`src/rtl/tx_link_ctrl_if.sv`:
```
// Framer-side bundle of the JESD204B TX link sequencer: decoder flags in, framer controls out.
interface tx_link_ctrl_if #(
  parameter int ERR_CNT_W = 8
);
  logic                 frame_clk;
  logic [4:0]           i_K;
  logic                 i_sync_request_tx;
  logic                 i_err_reporting;
  logic                 i_sync_de_assertion;
  logic [1:0]           o_state;
  logic                 o_send_k;
  logic                 o_ilas_start_mf;
  logic                 o_ilas_end_mf;
  logic                 o_ilas_cfg;
  logic [2:0]           o_ilas_mf_idx;
  logic                 o_send_data;
  logic [4:0]           o_frame_pos;
  logic [4:0]           o_deassert_pos;
  logic [ERR_CNT_W-1:0] o_err_cnt;

  modport master (
    output frame_clk, i_K, i_sync_request_tx, i_err_reporting, i_sync_de_assertion,
    input  o_state, o_send_k, o_ilas_start_mf, o_ilas_end_mf, o_ilas_cfg,
           o_ilas_mf_idx, o_send_data, o_frame_pos, o_deassert_pos, o_err_cnt
  );

  modport slave (
    input  frame_clk, i_K, i_sync_request_tx, i_err_reporting, i_sync_de_assertion,
    output o_state, o_send_k, o_ilas_start_mf, o_ilas_end_mf, o_ilas_cfg,
           o_ilas_mf_idx, o_send_data, o_frame_pos, o_deassert_pos, o_err_cnt
  );
endinterface

```
`src/rtl/tx_link_ctrl_fsm.sv`:
```
// JESD204B TX link-layer sequencer: LMFC counter, CGS -> ILAS_WAIT -> ILAS -> DATA,
// ILAS marker decode and saturating error-report counter.
module tx_link_ctrl_fsm #(
  parameter int ILAS_MF   = 4,
  parameter int ERR_CNT_W = 8
) (
  input  logic           clk,
  input  logic           rst,
  tx_link_ctrl_if.slave  bus
);

  typedef enum logic [1:0] {
    S_CGS       = 2'd0,
    S_ILAS_WAIT = 2'd1,
    S_ILAS      = 2'd2,
    S_DATA      = 2'd3
  } state_t;

  localparam logic [2:0] ILAS_LAST = 3'(ILAS_MF - 1);

  state_t               state_q, state_d;
  logic [4:0]           frame_pos_q;
  logic [2:0]           idx_q, idx_d;
  logic [4:0]           deassert_q;
  logic [ERR_CNT_W-1:0] err_cnt_q;
  logic                 de_q, err_q, req_seen_q;
  logic                 capture_pos;

  logic lmfc_wrap, lmfc_end, de_rise, err_rise, err_fall, count_err;

  assign lmfc_wrap = (frame_pos_q >= bus.i_K);
  assign lmfc_end  = bus.frame_clk & lmfc_wrap;
  assign de_rise   = bus.i_sync_de_assertion & ~de_q;
  assign err_rise  = bus.i_err_reporting & ~err_q;
  assign err_fall  = ~bus.i_err_reporting & err_q;

  // A fall only counts as a report if no re-init request arrived since the matching rise.
  assign count_err = err_fall & ~req_seen_q & ~bus.i_sync_request_tx &
                     ((state_q == S_ILAS) || (state_q == S_DATA));

  // NOTE: every variable gets its default before the case so no path leaves it unassigned (no latch).
  always_comb begin
    state_d     = state_q;
    idx_d       = idx_q;
    capture_pos = 1'b0;
    if (bus.i_sync_request_tx) begin
      state_d = S_CGS;
      idx_d   = '0;
    end else begin
      unique case (state_q)
        S_CGS: if (de_rise) begin
          state_d     = S_ILAS_WAIT;
          capture_pos = 1'b1;
        end
        S_ILAS_WAIT: if (lmfc_end) begin
          state_d = S_ILAS;
          idx_d   = '0;
        end
        S_ILAS: if (lmfc_end) begin
          if (idx_q == ILAS_LAST) begin
            state_d = S_DATA;
            idx_d   = '0;
          end else begin
            idx_d = idx_q + 3'd1;
          end
        end
        S_DATA: ;
        default: state_d = S_CGS;
      endcase
    end
  end

  // NOTE: sequential state uses non-blocking assignments so every register sees pre-edge values.
  always_ff @(posedge clk or posedge rst) begin
    if (rst) begin
      state_q     <= S_CGS;
      frame_pos_q <= '0;
      idx_q       <= '0;
      deassert_q  <= '0;
      err_cnt_q   <= '0;
      de_q        <= 1'b0;
      err_q       <= 1'b0;
      req_seen_q  <= 1'b0;
    end else begin
      state_q <= state_d;
      idx_q   <= idx_d;
      de_q    <= bus.i_sync_de_assertion;
      err_q   <= bus.i_err_reporting;
      if (bus.frame_clk)
        frame_pos_q <= lmfc_wrap ? 5'd0 : frame_pos_q + 5'd1;
      if (capture_pos)
        deassert_q <= frame_pos_q;
      if (count_err && !(&err_cnt_q))
        err_cnt_q <= err_cnt_q + 1'b1;
      if (err_rise)
        req_seen_q <= bus.i_sync_request_tx;
      else if (bus.i_sync_request_tx)
        req_seen_q <= 1'b1;
    end
  end

  assign bus.o_state         = state_q;
  assign bus.o_send_k        = (state_q == S_CGS) || (state_q == S_ILAS_WAIT);
  assign bus.o_send_data     = (state_q == S_DATA);
  assign bus.o_ilas_start_mf = (state_q == S_ILAS) && (frame_pos_q == 5'd0);
  assign bus.o_ilas_end_mf   = (state_q == S_ILAS) && (frame_pos_q == bus.i_K);
  assign bus.o_ilas_cfg      = (ILAS_MF > 1) && (state_q == S_ILAS) &&
                               (idx_q == 3'd1) && (frame_pos_q == 5'd0);
  assign bus.o_ilas_mf_idx   = idx_q;
  assign bus.o_frame_pos     = frame_pos_q;
  assign bus.o_deassert_pos  = deassert_q;
  assign bus.o_err_cnt       = err_cnt_q;

endmodule
```
`src/flat_wrapper.sv`:
```
// flat-port wrapper written by rule: the top's interface ports become plain ports
module tx_link_ctrl_fsm_flat 
#(
  parameter int ILAS_MF   = 4,
  parameter int ERR_CNT_W = 8
)
  (clk, rst, bus_frame_clk, bus_i_K, bus_i_sync_request_tx, bus_i_err_reporting, bus_i_sync_de_assertion, bus_o_state, bus_o_send_k, bus_o_ilas_start_mf, bus_o_ilas_end_mf, bus_o_ilas_cfg, bus_o_ilas_mf_idx, bus_o_send_data, bus_o_frame_pos, bus_o_deassert_pos, bus_o_err_cnt);
  tx_link_ctrl_if #(.ERR_CNT_W(ERR_CNT_W)) bus_i ();
  input  logic clk;
  input  logic rst;
  input wire logic [$bits(bus_i.frame_clk)-1:0] bus_frame_clk;
  input wire logic [$bits(bus_i.i_K)-1:0] bus_i_K;
  input wire logic [$bits(bus_i.i_sync_request_tx)-1:0] bus_i_sync_request_tx;
  input wire logic [$bits(bus_i.i_err_reporting)-1:0] bus_i_err_reporting;
  input wire logic [$bits(bus_i.i_sync_de_assertion)-1:0] bus_i_sync_de_assertion;
  output wire logic [$bits(bus_i.o_state)-1:0] bus_o_state;
  output wire logic [$bits(bus_i.o_send_k)-1:0] bus_o_send_k;
  output wire logic [$bits(bus_i.o_ilas_start_mf)-1:0] bus_o_ilas_start_mf;
  output wire logic [$bits(bus_i.o_ilas_end_mf)-1:0] bus_o_ilas_end_mf;
  output wire logic [$bits(bus_i.o_ilas_cfg)-1:0] bus_o_ilas_cfg;
  output wire logic [$bits(bus_i.o_ilas_mf_idx)-1:0] bus_o_ilas_mf_idx;
  output wire logic [$bits(bus_i.o_send_data)-1:0] bus_o_send_data;
  output wire logic [$bits(bus_i.o_frame_pos)-1:0] bus_o_frame_pos;
  output wire logic [$bits(bus_i.o_deassert_pos)-1:0] bus_o_deassert_pos;
  output wire logic [$bits(bus_i.o_err_cnt)-1:0] bus_o_err_cnt;
  assign bus_i.frame_clk = bus_frame_clk;
  assign bus_i.i_K = bus_i_K;
  assign bus_i.i_sync_request_tx = bus_i_sync_request_tx;
  assign bus_i.i_err_reporting = bus_i_err_reporting;
  assign bus_i.i_sync_de_assertion = bus_i_sync_de_assertion;
  assign bus_o_state = bus_i.o_state;
  assign bus_o_send_k = bus_i.o_send_k;
  assign bus_o_ilas_start_mf = bus_i.o_ilas_start_mf;
  assign bus_o_ilas_end_mf = bus_i.o_ilas_end_mf;
  assign bus_o_ilas_cfg = bus_i.o_ilas_cfg;
  assign bus_o_ilas_mf_idx = bus_i.o_ilas_mf_idx;
  assign bus_o_send_data = bus_i.o_send_data;
  assign bus_o_frame_pos = bus_i.o_frame_pos;
  assign bus_o_deassert_pos = bus_i.o_deassert_pos;
  assign bus_o_err_cnt = bus_i.o_err_cnt;
  tx_link_ctrl_fsm #(.ILAS_MF(ILAS_MF), .ERR_CNT_W(ERR_CNT_W)) u_core (.clk(clk), .rst(rst), .bus(bus_i));
endmodule
```
`config.mk`:
```
export PLATFORM = ihp-sg13g2
export DESIGN_NAME = tx_link_ctrl_fsm_flat
export DESIGN_NICKNAME = d
export VERILOG_FILES = /design/src/rtl/tx_link_ctrl_if.sv /design/src/rtl/tx_link_ctrl_fsm.sv /design/src/flat_wrapper.sv
export SDC_FILE = /design/constraint.sdc
export NUM_CORES = 1
export LEC_CHECK = 0
export BUFFER_PORTS_ARGS = -buffer_cell sg13g2_buf_2
export CAP_MARGIN = 20
export CORE_UTILIZATION = 56
export CTS_CLUSTER_DIAMETER = 30
export DETAILED_ROUTE_END_ITERATION = 12
export GPL_ROUTABILITY_DRIVEN = 0
export PLACE_DENSITY = 0.87
export SYNTH_ARGS = -nofsm -noshare
export SYNTH_HDL_FRONTEND = slang
export SYNTH_SLANG_ARGS = --single-unit
```
`constraint.sdc`:
```
create_clock -name clk -period 3.15 [get_ports clk]
set_input_delay 0.1575 -clock clk [delete_from_list [all_inputs] [get_ports clk]]
set_output_delay 0.1575 -clock clk [all_outputs]
set_load 0.01 [all_outputs]
```
==> metrics list, run 1 <==
* Run status: finished clean
- Via count of the first global-routing pass: between 1k and 1.5k
* Net count reported at finish: 195
- Gr ovfl total: 0
* Number of diodes added for antenna fixing: 0
- VDD IR max: approximately 2500 uV
- # clock sinks: 26
* Main flop type after synthesis: dfrbpq_1
* Static power due to leakage: 83.5 nW
- Critical path launch point type: flop
* Number of violations reported at the end of detailed-routing iteration 0: between 60 and 70
* Arrival time of data at the critical path endpoint: 1.15 ns
- The routed design could run at a clock period as short as roughly 1.3 ns.
- Cell accounting for the most synthesized area: dfrbpq_1
* Fraction of the mapped netlist area in compound gates: under 10%
* Sequential-to-total area share from yosys stat: ~54%
- After synthesis, the most frequently instantiated cells are dfrbpq_1, nor2_1, inv_1, nand2_1, o21ai_1.
- Entering global routing, the biggest net connects 9 pins.
- Clock tree from TritonCTS: built
- Clock-pin slew on the worst setup and hold paths: 0.07 ns
* Total length of routed wires: about 4.7 mm
- For this floorplan the total number of well-tap instances is 0.
- Counting every instance in the synthesized netlist gives around 130.
- Final Total Pwr: 0.000849 W
- Max-cap viol count: 0
* Clock latency of the later-clocked register in the worst-skew pair: roughly 0.21 ns
- Max Clock Skew: around 0.007 ns
- For the pin with the worst max-slew slack, the measured transition is between 0.2 and 0.3 ns.
- The total count of max-transition violations in the final report is 0.
* Final worst slack: roughly 1.8 ns
- Summed over its instances, the top area cell type makes up between 50% and 60% of the synthesized netlist area.
* Placement Setup Slack: 1.99 ns
- Root buffer cell: buf_2
* PD cells: 305 nW/um2
* Clk buf depth: 2
- Worst hold path class: primary input to flop
- Vias: between 1k and 1.5k
- Floorplan die area: 9990 um2
- Area growth, synth to finish: 17.8%
* Sum of net half-perimeters after detailed placement: 3.79 mm
- Crit end category: output port
- STA puts the critical path data required time at ~3.0 ns.
- Max-fanout violation count: 0
- In the final timing run, aggregate negative setup slack is 0 ns.
* CTS HTree Levels: 2
* Number of antenna violations at the first check in global routing: 0
* PostCTS Resize Cnt: 0
- Ports placed on the boundary: 39
- Summing the areas of all and, or, nand and nor instances in the mapped netlist gives about a quarter of the synthesized area.
- Slew HR: about 90%
* Fraction of final layout cells sized beyond drive strength 1: between 20% and 30%
* Part of the cycle the worst path needs: between 40% and 50%
- Setup repair after global routing left no endpoint under its margin.
* GRT Overall Usage: between 6 and 7%
* Post-synthesis register bit count: 26
* Remaining number of nets flagged by the antenna check after routing: 0
- Setup-violating endpoint count in the final report: 0
- Multiplexer cells account for around 3.9% of the synthesized area.
- Count of standard-cell rows: 16
- Biggest area contributors in the synthesized netlist: dfrbpq_1, xnor2_1, o21ai_1
* Wire length of the first global-routing pass: 6.93 mm
- Chip Height: 99.9 um
- Fmax: roughly 0.77 GHz
* Detail-routed via count per cell: slightly below 6
- The number of different library cells used by synthesis comes to 27.
* Hold buffer count at cts: 0
- Initial standard-cell utilization of the core: about three fifths
- Largest family of logic cells by synthesized area: simple AND/OR/NAND/NOR gates
* Post-CTS Setup Inserts: 0
* Synth Warn #: 1
- Max Fanout on Critical Path: 7
* Fin cells: 184
- The core region is between 3000 and 4000 um2.
- Post-synthesis xor/xnor area fraction: approximately 6.1%
- dfrbpq_1 is the most common cell in the netlist.
* Routed wire per std cell: approximately 25 um
- DR DRC count: 0
- X dimension of the die: about 100 um
* Number of buffers created by CTS: 5
* Placed instance count: between 150 and 200
* WS Path Type: flop to output port
- The synthesized netlist occupies a cell area of approximately 2400 um2.
* First drt pass iteration count: 4
- Post-Synthesis Net Count: roughly 150
* Number of I/O port buffers: 38
- The count of endpoints failing hold in the final timing report came to 0.
- A synthesized cell averages 17.6 um2.
layout make-up:
class,instances,area [um2]
multi-input combinational,96,1000
sequential,26,1270
fill,198,1110
inverter,11,59.9
clock buffer,5,45.4
timing repair buffer,44,388
clock inverter,2,10.9
through the flow:
step	util [%]	hold slack, ns	area (um2)
final	71.5	0.0431	2780
after CTS	71.5	0.0320	2780
after global routing	71.5	0.0111	2780
after global placement	70.1	0.255	2730
after detailed placement	70.1	0.264	2730
after floorplan	-	0.190	2360
cell families after synthesis:
family          count (synthesis)
simple gates                   61
flops                          26
compound gates                 20
buf+inv                        12
xor+xnor                       10
mux                             5
layout by cell type, fill, tap and decap left out, types with 2 or more instances in the layout:
| master | instances |
|---|---|
| a21oi_1 | 4 |
| xor2_1 | 3 |
| xnor2_1 | 7 |
| inv_1 | 13 |
| nor2b_2 | 2 |
| mux2_1 | 4 |
| nor2b_1 | 4 |
| buf_2 | 43 |
| and4_1 | 2 |
| buf_1 | 6 |
| nor3_1 | 3 |
| o21ai_1 | 11 |
| nand2_1 | 11 |
| a21oi_2 | 2 |
| nand4_1 | 3 |
| nand2b_1 | 10 |
| nor2_1 | 12 |
| dfrbpq_1 | 26 |
| nand3_1 | 5 |
| a21o_1 | 2 |
| nor4_1 | 3 |
| nor2_2 | 2 |
where the power goes:
| part | internal, W | total, W | switching [W] |
|---|---|---|---|
| Combinational | 0.0000910 | 0.000199 | 0.000108 |
| Clock | 0.0000339 | 0.000102 | 0.0000682 |
| Sequential | 0.000519 | 0.000548 | 0.0000291 |
| Total | 0.000644 | 0.000849 | 0.000205 |
registers in the layout, indices dropped and copies added, names as in the netlist:
register and count:
u_core.bus.o_state 2, u_core.bus.o_deassert_pos 5, u_core.err_q 1, u_core.bus.o_err_cnt 8
u_core.req_seen_q 1, u_core.bus.o_frame_pos 5, u_core.bus.o_ilas_mf_idx 3, u_core.de_q 1
layer usage:
metal	track usage, %	vias up	routed length (um)
Metal2	18.6	501	2640
Metal4	0	0	111
Metal5	0	-	0
Metal3	9.35	25	1910
Metal1	-	570	-
path summary, 6_finish.rpt:
path                            depth (start not counted)                          from                           end  slack (ns)
min in group asynchronous                               2                           rst     u_core.bus.o_frame_pos[4]        0.29
worst max register to register                          7     u_core.bus.o_frame_pos[1]         u_core.bus.o_state[0]        1.96
worst max-delay path                                    5         u_core.bus.o_state[1]                bus_o_ilas_cfg        1.85
worst min register to register                          2  u_core.bus.o_deassert_pos[4]  u_core.bus.o_deassert_pos[4]        0.30
worst min-delay path                                    1       bus_i_sync_de_assertion                   u_core.de_q        0.04
max in group asynchronous                               4                           rst       u_core.bus.o_err_cnt[5]        2.32
worst max-delay path, stage by stage (launching register included):
cell and delay (ns):
dfrbpq_1 0.26, inv_1 0.13, nor2_1 0.16, and4_1 0.22, and2_1 0.09, buf_2 0.08
(Power assumes the default switching activity.)
==> inputs of run 2 (changes only) <==
- ABC_AREA: not set -> 1
- CORE_UTILIZATION: 56 -> 53
- PLACE_DENSITY: 0.87 -> 0.82
- clock period: 3.15 -> 1.3 ns (I/O delays scaled with it)
==> run 2 against run 1 <==
  * Critical path depth is 1 higher
  * Total power grew to 2.7 times the previous value
  * Non-clock buffer count grew 8
  * Clock skew barely moved
  * Synthesized area up 6.7%
  * Sequential share of layout area is 4.0 points lower
  * Clock-buffer cell count unchanged
  * Global-route usage grew 0.32 points
  * First-iteration DRC count grew 45%
  * Synthesized cell count increased by 27%
  * Core utilization is 2.2 points lower
  * Routed wire length grew 12%
==> metrics list, run 2 <==
- Run status: finished clean (unchanged)
- The startpoint of the most critical register-to-register path is u_core.bus.o_state[1] (was u_core.bus.o_frame_pos[1]).
* Internal cell power: 0.00166 W (was 0.000644 W)
- The via count normalized by instance count is 5.83 (was 5.96).
* Portion of synthesized cell area occupied by the leading cell type: 50.6% (was 54.0%)
- Required time of the critical path: 1.24 ns (was 2.99 ns)
* Initial standard-cell utilization of the core: 57.1% (was 60.7%)
* FF-to-FF path depth: 7 (unchanged)
* Part of the power in the clock network: 10.9% (was 12.0%)
- Crit end category: output port (unchanged)
* GR peak layer: Metal2 (unchanged)
- The number of buffers inserted during clock tree synthesis came to 5 (unchanged).
- The number of antenna diodes is 0 (unchanged).
- The highest fanout seen on the critical path was 5 (was 7).
- The post-placement cell area came to 2890 um2 (was 2730 um2).
- The max-fanout violation count came to 0 (unchanged).
- Mean cell area of the mapped netlist: 14.8 um2 (was 17.6 um2)
- VDD IR max: 15300 uV (was 2520 uV)
- The die footprint is 10800 um2 (was 9990 um2).
* Sum of net half-perimeters after detailed placement: 3.99 mm (was 3.79 mm)
- Time the final worst path needs with I/O delays and setup: 1.21 ns
- The switching power of the nets is 0.000663 W (was 0.000205 W).
* Core Area: 4410 um2 (was 3890 um2)
- GRT Overall Usage: 7.01% (was 6.69%)
* Number of violations reported at the end of detailed-routing iteration 0: 100 (was 69)
* Part of the cycle the worst path needs: 93.0%
- The biggest area consumer among synthesized cells was dfrbpq_1 (unchanged).
* Total length of routed wires: 5.20 mm (was 4.66 mm)
- Largest net degree at the start of global routing: 9 (unchanged)
- The H-tree level count is 2 (unchanged).
* Critical path launch point type: flop (unchanged)
* GR Layer Usage Metal2: 18.7% (was 18.6%)
- Synth Warn #: 1 (unchanged)
* # clock sinks: 26 (unchanged)
- The most common flop cell mapped by yosys was dfrbpq_1 (unchanged).
- Clock-pin slew on the worst setup and hold paths: 0.08 ns (was 0.07 ns)
- Number of I/O port buffers: 38 (unchanged)
- Worst hold path class: primary input to flop (unchanged)
- The area added between synthesis and finish is 21.3% (was 17.8%).
- Hold worst-path end: u_core.req_seen_q (was u_core.de_q)
* Final Total Pwr: 0.00232 W (was 0.000849 W)
- Wire length of the first global-routing pass: 8.25 mm (was 6.93 mm)
- First drt pass iteration count: 4 (unchanged)
- WS Path Type: flop to output port (unchanged)
- Number of filler cells placed in the layout: 223 (was 198)
* Unrepaired setup endpoints after global routing: yes (was no)
- The sequential element share of the synthesized area came to 50.6% (was 54.0%).
- The part of the power in combinational logic was 27.2% (was 23.4%).
* Max-cap viol count: 0 (unchanged)
- Number of antenna violations at the first check in global routing: 0 (unchanged)
- The cell depth of the worst min-delay path came to 3 (was 1).
- The final net count was 239 (was 195).
- Setup slack of the worst register-to-register path: 0.11 ns (was 1.96 ns)
* Area of the mapped netlist: 2520 um2 (was 2360 um2)
* Max Clock Skew: 0.00683 ns (was 0.00717 ns)
- X dimension of the die: 104 um (was 99.9 um)
* Flip-flop count of the largest register, all copies and words added: 8 (unchanged)
* Clk buf depth: 2 (unchanged)
* PD cells: 761 nW/um2 (was 305 nW/um2)
- The destination of the worst register-to-register timing path was u_core.bus.o_err_cnt[6] (was u_core.bus.o_state[0]).
- Final standard cell area without fillers: 3060 um2 (was 2780 um2)
- Leading cell type by number of instances after synthesis: nand2_1 (was dfrbpq_1)
- The number of primary I/O pins is 39 (unchanged).
- The layout cell share with drive strength beyond 1 is 28.5% (was 28.8%).
* Biggest area contributors in the synthesized netlist: dfrbpq_1, nand2_1, nand3_1 (was dfrbpq_1, xnor2_1, o21ai_1)
- Number of well taps: 0 (unchanged)
- Routed wire per std cell: 22.8 um (was 25.3 um)
* DR DRC count: 0 (unchanged)
- The number of distinct standard cells referenced by the synthesized netlist is 26 (was 27).
- Fmax: a little over 0.8 GHz
* Most used cells in the layout excluding fill and tap cells: nand2_1, buf_2, dfrbpq_1 (was buf_2, dfrbpq_1, inv_1)
- The sum of overflow across all layers after global routing came to 0 (unchanged).
* Placed instance count: 212 (was 177)
- Setup-violating endpoint count in the final report: 0 (unchanged)
* Hold Crit Start: bus_i_sync_request_tx (was bus_i_sync_de_assertion)
* Post-synthesis register bit count: 26 (unchanged)
- Count of standard-cell rows: 17 (was 16)
* Clock latency of the later-clocked register in the worst-skew pair: 0.21 ns (about the same)
* Slew HR: 88.2% (was 89.7%)
- Root buffer cell: buf_2 (unchanged)
* Gate Count Post-Synth: 170 (was 134)
- Most frequent cells after synthesis: nand2_1, dfrbpq_1, nand3_1, nor2_1, inv_1 (was dfrbpq_1, nor2_1, inv_1, nand2_1, o21ai_1).
- Metal4 Usage GRT: 0.766% (was 0%)
- The number of nets in the synthesized netlist is 181 (was 145).
- Metal3 track demand over resource: 9.86% (was 9.35%)
- Seq pwr share: 61.8% (was 64.6%)
- Net switching fraction of the power: 28.5% (was 24.1%)
- Arrival time of data at the critical path endpoint: 1.14 ns (was 1.15 ns)
- The slew at the pin closest to its max-slew limit was 0.296 ns (was 0.257 ns).
* Static power due to leakage: 100 nW (was 83.5 nW)
* Final Hold Violating Endpoints: 0 (unchanged)
* Remaining number of nets flagged by the antenna check after routing: 0 (unchanged)
- The clock tree from TritonCTS is built (unchanged).
* Via count of the first global-routing pass: 1325 (was 1086)
- The detailed-route via count came to 1330 (was 1096).
- Chip Height: 104 um (was 99.9 um)
* Leading cell type in the layout, fill and taps excluded: nand2_1 (was buf_2)
- Fin cells: 228 (was 184)
- The total count of max-transition violations in the final report is 0 (unchanged).
==> run 2: changes by cell type in the layout (fill, tap and decap cells not counted), moves of 4 or more <==
cell      change
mux2_1        -4
inv_4         +4
buf_1         +6
nand3_1      +11
nand2_1      +35
nand2_2       +4
and3_1        +4
nand2b_1      -8
o21ai_1       -4
==> run 2: area by class of cell <==
cell class              count  area (um2)  share of cell area [%]
repair buffers             52         464                    15.2
clock buffers               5        45.4                    1.48
inverters                  19         142                    4.63
multi-input cells         124        1120                    36.5
clock inverters             2        10.9                   0.356
flip-flops and latches     26        1280                    41.8
==> run 2: power by group through the flow <==
stage	clock [W]	sequential, W	combinational (W)
3_5_place_dp	0	0.00145	0.000599
2_1_floorplan	0	0.00147	0.000324
5_1_grt	0.000297	0.00145	0.000709
4_1_cts	0.000262	0.00143	0.000608
6_report	0.000254	0.00144	0.000633
3_3_place_gp	0	0.00144	0.000584
==> run 2: kinds of logic after synthesis <==
group           after synthesis  synth area share, %
compound gates               15                 5.76
buf+inv                      20                 5.69
xor+xnor                      6                 3.46
flops                        26                 50.6
simple gates                103                 34.5
==> run 2: metal layers <==
| layer | vias to the layer above | wire length (um) |
|---|---|---|
| Metal5 | - | 0 |
| Metal4 | 0 | 206 |
| Metal3 | 32 | 2070 |
| Metal2 | 619 | 2930 |
| Metal1 | 679 | - |
==> run 2: critical path, cell delays in order, from the launching register on <==
cell and delay, ns:
dfrbpq_2 0.24, inv_4 0.03, nor2_2 0.07, nand3_1 0.13
nor4_2 0.19, and3_1 0.16, buf_2 0.10
==> run 2: timing repair <==
action | in CTS | in global routing
pin swaps | 0 | 4
setup endpoints to repair | 1 | 2
hold endpoints to repair | 2 | 0
hold buffers | 2 | 0
setup buffers | 0 | 7
resized for setup | 1 | 5
==> run 2: how the worst max path moves through the flow <==
stage,from,end,slack (ns),cells after the start
after CTS,u_core.bus.o_state[1],bus_o_ilas_cfg,0.005,6
after global routing,u_core.bus.o_state[1],bus_o_ilas_cfg,-0.04,6
after detailed placement,u_core.bus.o_state[1],bus_o_ilas_cfg,0.20,6
final,u_core.bus.o_state[1],bus_o_ilas_cfg,0.09,6
after global placement,u_core.bus.o_state[1],bus_o_ilas_cfg,0.20,6
after floorplan,u_core.bus.o_state[1],bus_o_ilas_cfg,0.32,5
==> run 2: metrics by stage <==
| stage | hold WS [ns] | utilization [%] | TNS, ns | setup slack (ns) |
|---|---|---|---|---|
| 6_report | 0.0333 | 69.3 | 0 | 0.0915 |
| 5_1_grt | 0.0193 | 69.3 | -0.0351 | -0.0351 |
| 4_1_cts | 0.0282 | 67.8 | 0 | 0.00482 |
| 3_5_place_dp | 0.165 | 65.6 | 0 | 0.198 |
| 3_3_place_gp | 0.163 | 65.6 | 0 | 0.204 |
| 2_1_floorplan | 0.0972 | - | 0 | 0.319 |
==> inputs of run 3 (changes only) <==
- CORE_UTILIZATION: 53 -> 40
- PLACE_DENSITY: 0.82 -> 0.64
==> run 3 against run 2 <==
  * Register-to-register slack better by 0.14 ns
  * Critical path type unchanged
  * Largest cell class unchanged
  * Cell count down 2.2%
  * Clock skew down 0.0038 ns
==> metrics list, run 3 (same netlist as run 2, synthesis figures left out) <==
- Run status: finished clean (unchanged).
- The post-route DRC violation count came to 0 (unchanged).
- Fraction of final layout cells sized beyond drive strength 1: 28.3% (was 28.5%)
- Initial standard-cell utilization of the core: 42.3% (was 57.1%)
- Final worst slack: 0.122 ns (was 0.0915 ns)
* Final Max Slew Viols: 0 (unchanged)
- The headroom to the max-slew limit was 89.7% (was 88.2%).
* Leading cell type in the layout, fill and taps excluded: nand2_1 (unchanged)
- X dimension of the die: 114 um (was 104 um)
* WS Path Type: flop to output port (unchanged)
* Max Fanout on Critical Path: 6 (was 5)
- The global routing usage summed across all routing layers is 5.14% (was 7.01%).
* Core Area: 5950 um2 (was 4410 um2)
- The final worst clock skew came to 0.00299 ns (was 0.00683 ns).
- Detail-routed via count per cell: 5.50 (was 5.83)
- Ports placed on the boundary: 39 (unchanged)
- Floorplan die area: 13100 um2 (was 10800 um2)
* Largest stage delay, worst path: 0.22 ns (was 0.24 ns)
- Number of antenna violations at the first check in global routing: 0 (unchanged)
- The number of iterations in the first detailed-routing pass was 4 (unchanged).
- The global-route wire length before repair was 7.46 mm (was 8.25 mm).
- The tapcell count is 0 (unchanged).
- The final-layout setup total negative slack is 0 ns (unchanged).
- Routed wire per std cell: 20.5 um (was 22.8 um)
- The count of max-cap constraint violations came to 0 (unchanged).
- The post-placement cell area is 2900 um2 (was 2890 um2).
- Crit end category: output port (unchanged)
- The number of antenna diodes came to 0 (unchanged).
* FF+latch area: 1280 um2 (about the same)
- Clk buf depth: 2 (unchanged)
- Unrepaired setup endpoints after global routing: no (was yes)
* Critical path launch point type: flop (unchanged)
- Largest net degree at the start of global routing: 9 (unchanged)
* Area growth, synth to finish: 20.7% (was 21.3%)
* Most used cells in the layout excluding fill and tap cells: nand2_1, buf_2, dfrbpq_1 (unchanged)
- The final net count came to 234 (was 239).
- CTS HTree Levels: 2 (unchanged)
- The worst endpoint required time came to 1.24 ns (about the same).
- Max-fanout violation count: 0 (unchanged)
* Vias: 1226 (was 1330)
- Cell chain of the critical path: inv_1 -> nor2_2 -> nand3_1 -> nor4_2 -> and3_1 -> buf_2 (was inv_4 -> nor2_2 -> nand3_1 -> nor4_2 -> and3_1 -> buf_2)
- Root buffer cell: buf_4 (was buf_2)
* Setup-violating endpoint count in the final report: 0 (unchanged)
- # clock sinks: 26 (unchanged)
* Placement Setup Slack: 0.135 ns (was 0.198 ns)
- The final instance area is 3040 um2 (was 3060 um2).
- The clock tree from TritonCTS is built (unchanged).
* Worst hold path class: primary input to flop (unchanged)
- Crit-path leading delay family: simple AND/OR/NAND/NOR gates (unchanged)
- The slew at the pin closest to its max-slew limit is 0.258 ns (was 0.296 ns).
* Worst path buffer plus inverter count: 2 (unchanged)
- The clock input transition at the sequential cells of the worst setup and hold paths came to 0.05 ns (was 0.08 ns).
- Fmax: 0.849 GHz (was 0.827 GHz)
- Via count of the first global-routing pass: 1266 (was 1325)
- The total detailed-routing wirelength came to 4.56 mm (was 5.20 mm).
- The count of buffers inserted at the top-level ports came to 38 (unchanged).
* Count of standard-cell rows: 20 (was 17)
- The count of antenna-violating nets left after detailed routing is 0 (unchanged).
- The fraction of the cycle the final worst path needs was 90.6% (was 93.0%).
- PD cells: 771 nW/um2 (was 761 nW/um2)
- The post-layout minimum cycle time was 1.18 ns (was 1.21 ns).
* Slowest cell on the critical path: dfrbpq_2 (unchanged)
- The number of buffers inserted during clock tree synthesis came to 5 (unchanged).
- Number of filler cells placed in the layout: 366 (was 223)
* Clock latency of the later-clocked register in the worst-skew pair: 0.19 ns (was 0.21 ns)
- Gr ovfl total: 0 (unchanged)
- Sum of net half-perimeters after detailed placement: 3.73 mm (was 3.99 mm)
- Total area of multi-input combinational cells: 1120 um2 (unchanged)
- Arrival time of data at the critical path endpoint: 1.11 ns (was 1.14 ns)
- The number of flip-flops under the largest register name was 8 (unchanged).
- The count of endpoints failing hold in the final timing report came to 0 (unchanged).
* Chip Height: 114 um (was 104 um)
- The static leakage power came to 195 nW (was 100 nW).
- VDD IR max: 6020 uV (was 15300 uV)
* Number of violations reported at the end of detailed-routing iteration 0: 49 (was 100)
[run 3: power breakdown]
group	total, W	internal [W]	switching [W]
registers	0.00144	0.00132	0.000119
clock network	0.000313	0.000147	0.000166
logic	0.000587	0.000249	0.000338
total	0.00234	0.00172	0.000622
[run 3: repair_timing]
action	in CTS	in global routing
pin swaps	1	1
hold buffers	2	0
setup buffers	1	0
gates resized for setup	2	1
hold endpoints to repair	2	0
setup endpoints to repair	1	2
[run 3: layout make-up]
cell class,count,share of cell area (%)
repair buffers,47,14.1
multi-input cells,124,36.7
clock inverters,2,0.358
clock buffers,5,2.39
inverters,19,4.48
flip-flops and latches,26,42.0
[run 3: through the flow]
stage               hold slack [ns]  util (%)  std cells  total power (W)
floorplan                    0.0972         -        170          0.00179
global placement              0.164      48.7        213          0.00203
detailed placement            0.164      48.7        213          0.00204
CTS                          0.0669      51.0        223          0.00237
global route                 0.0707      51.1        223          0.00248
finish                       0.0745      51.1        223          0.00234
[run 3: path summary, 6_finish.rpt]
| path | slack [ns] | end | startpoint | cells after the start |
|---|---|---|---|---|
| min in group asynchronous | 0.21 | u_core.bus.o_frame_pos[3] | rst | 2 |
| worst max-delay path | 0.12 | bus_o_ilas_cfg | u_core.bus.o_state[1] | 6 |
| worst min-delay path | 0.07 | u_core.bus.o_frame_pos[0] | bus_frame_clk | 3 |
| worst max register to register | 0.25 | u_core.bus.o_ilas_mf_idx[0] | u_core.bus.o_frame_pos[0] | 8 |
| worst min register to register | 0.30 | u_core.bus.o_deassert_pos[1] | u_core.bus.o_deassert_pos[1] | 2 |
| max in group asynchronous | 0.80 | u_core.bus.o_err_cnt[5] | rst | 3 |
[run 3: routing by layer]
metal	share of wire, %	up-vias	wire length (um)	GRT usage (%)
Metal1	-	675	-	-
Metal2	55	543	2500	13.0
Metal3	44	8	2020	8.13
Metal4	0.83	0	38	0
Metal5	0	-	0	0
[run 3: tightest hold or removal path, cell delays in order]
cell,delay (ns)
buf_2,0.07
xnor2_1,0.07
a21oi_1,0.03
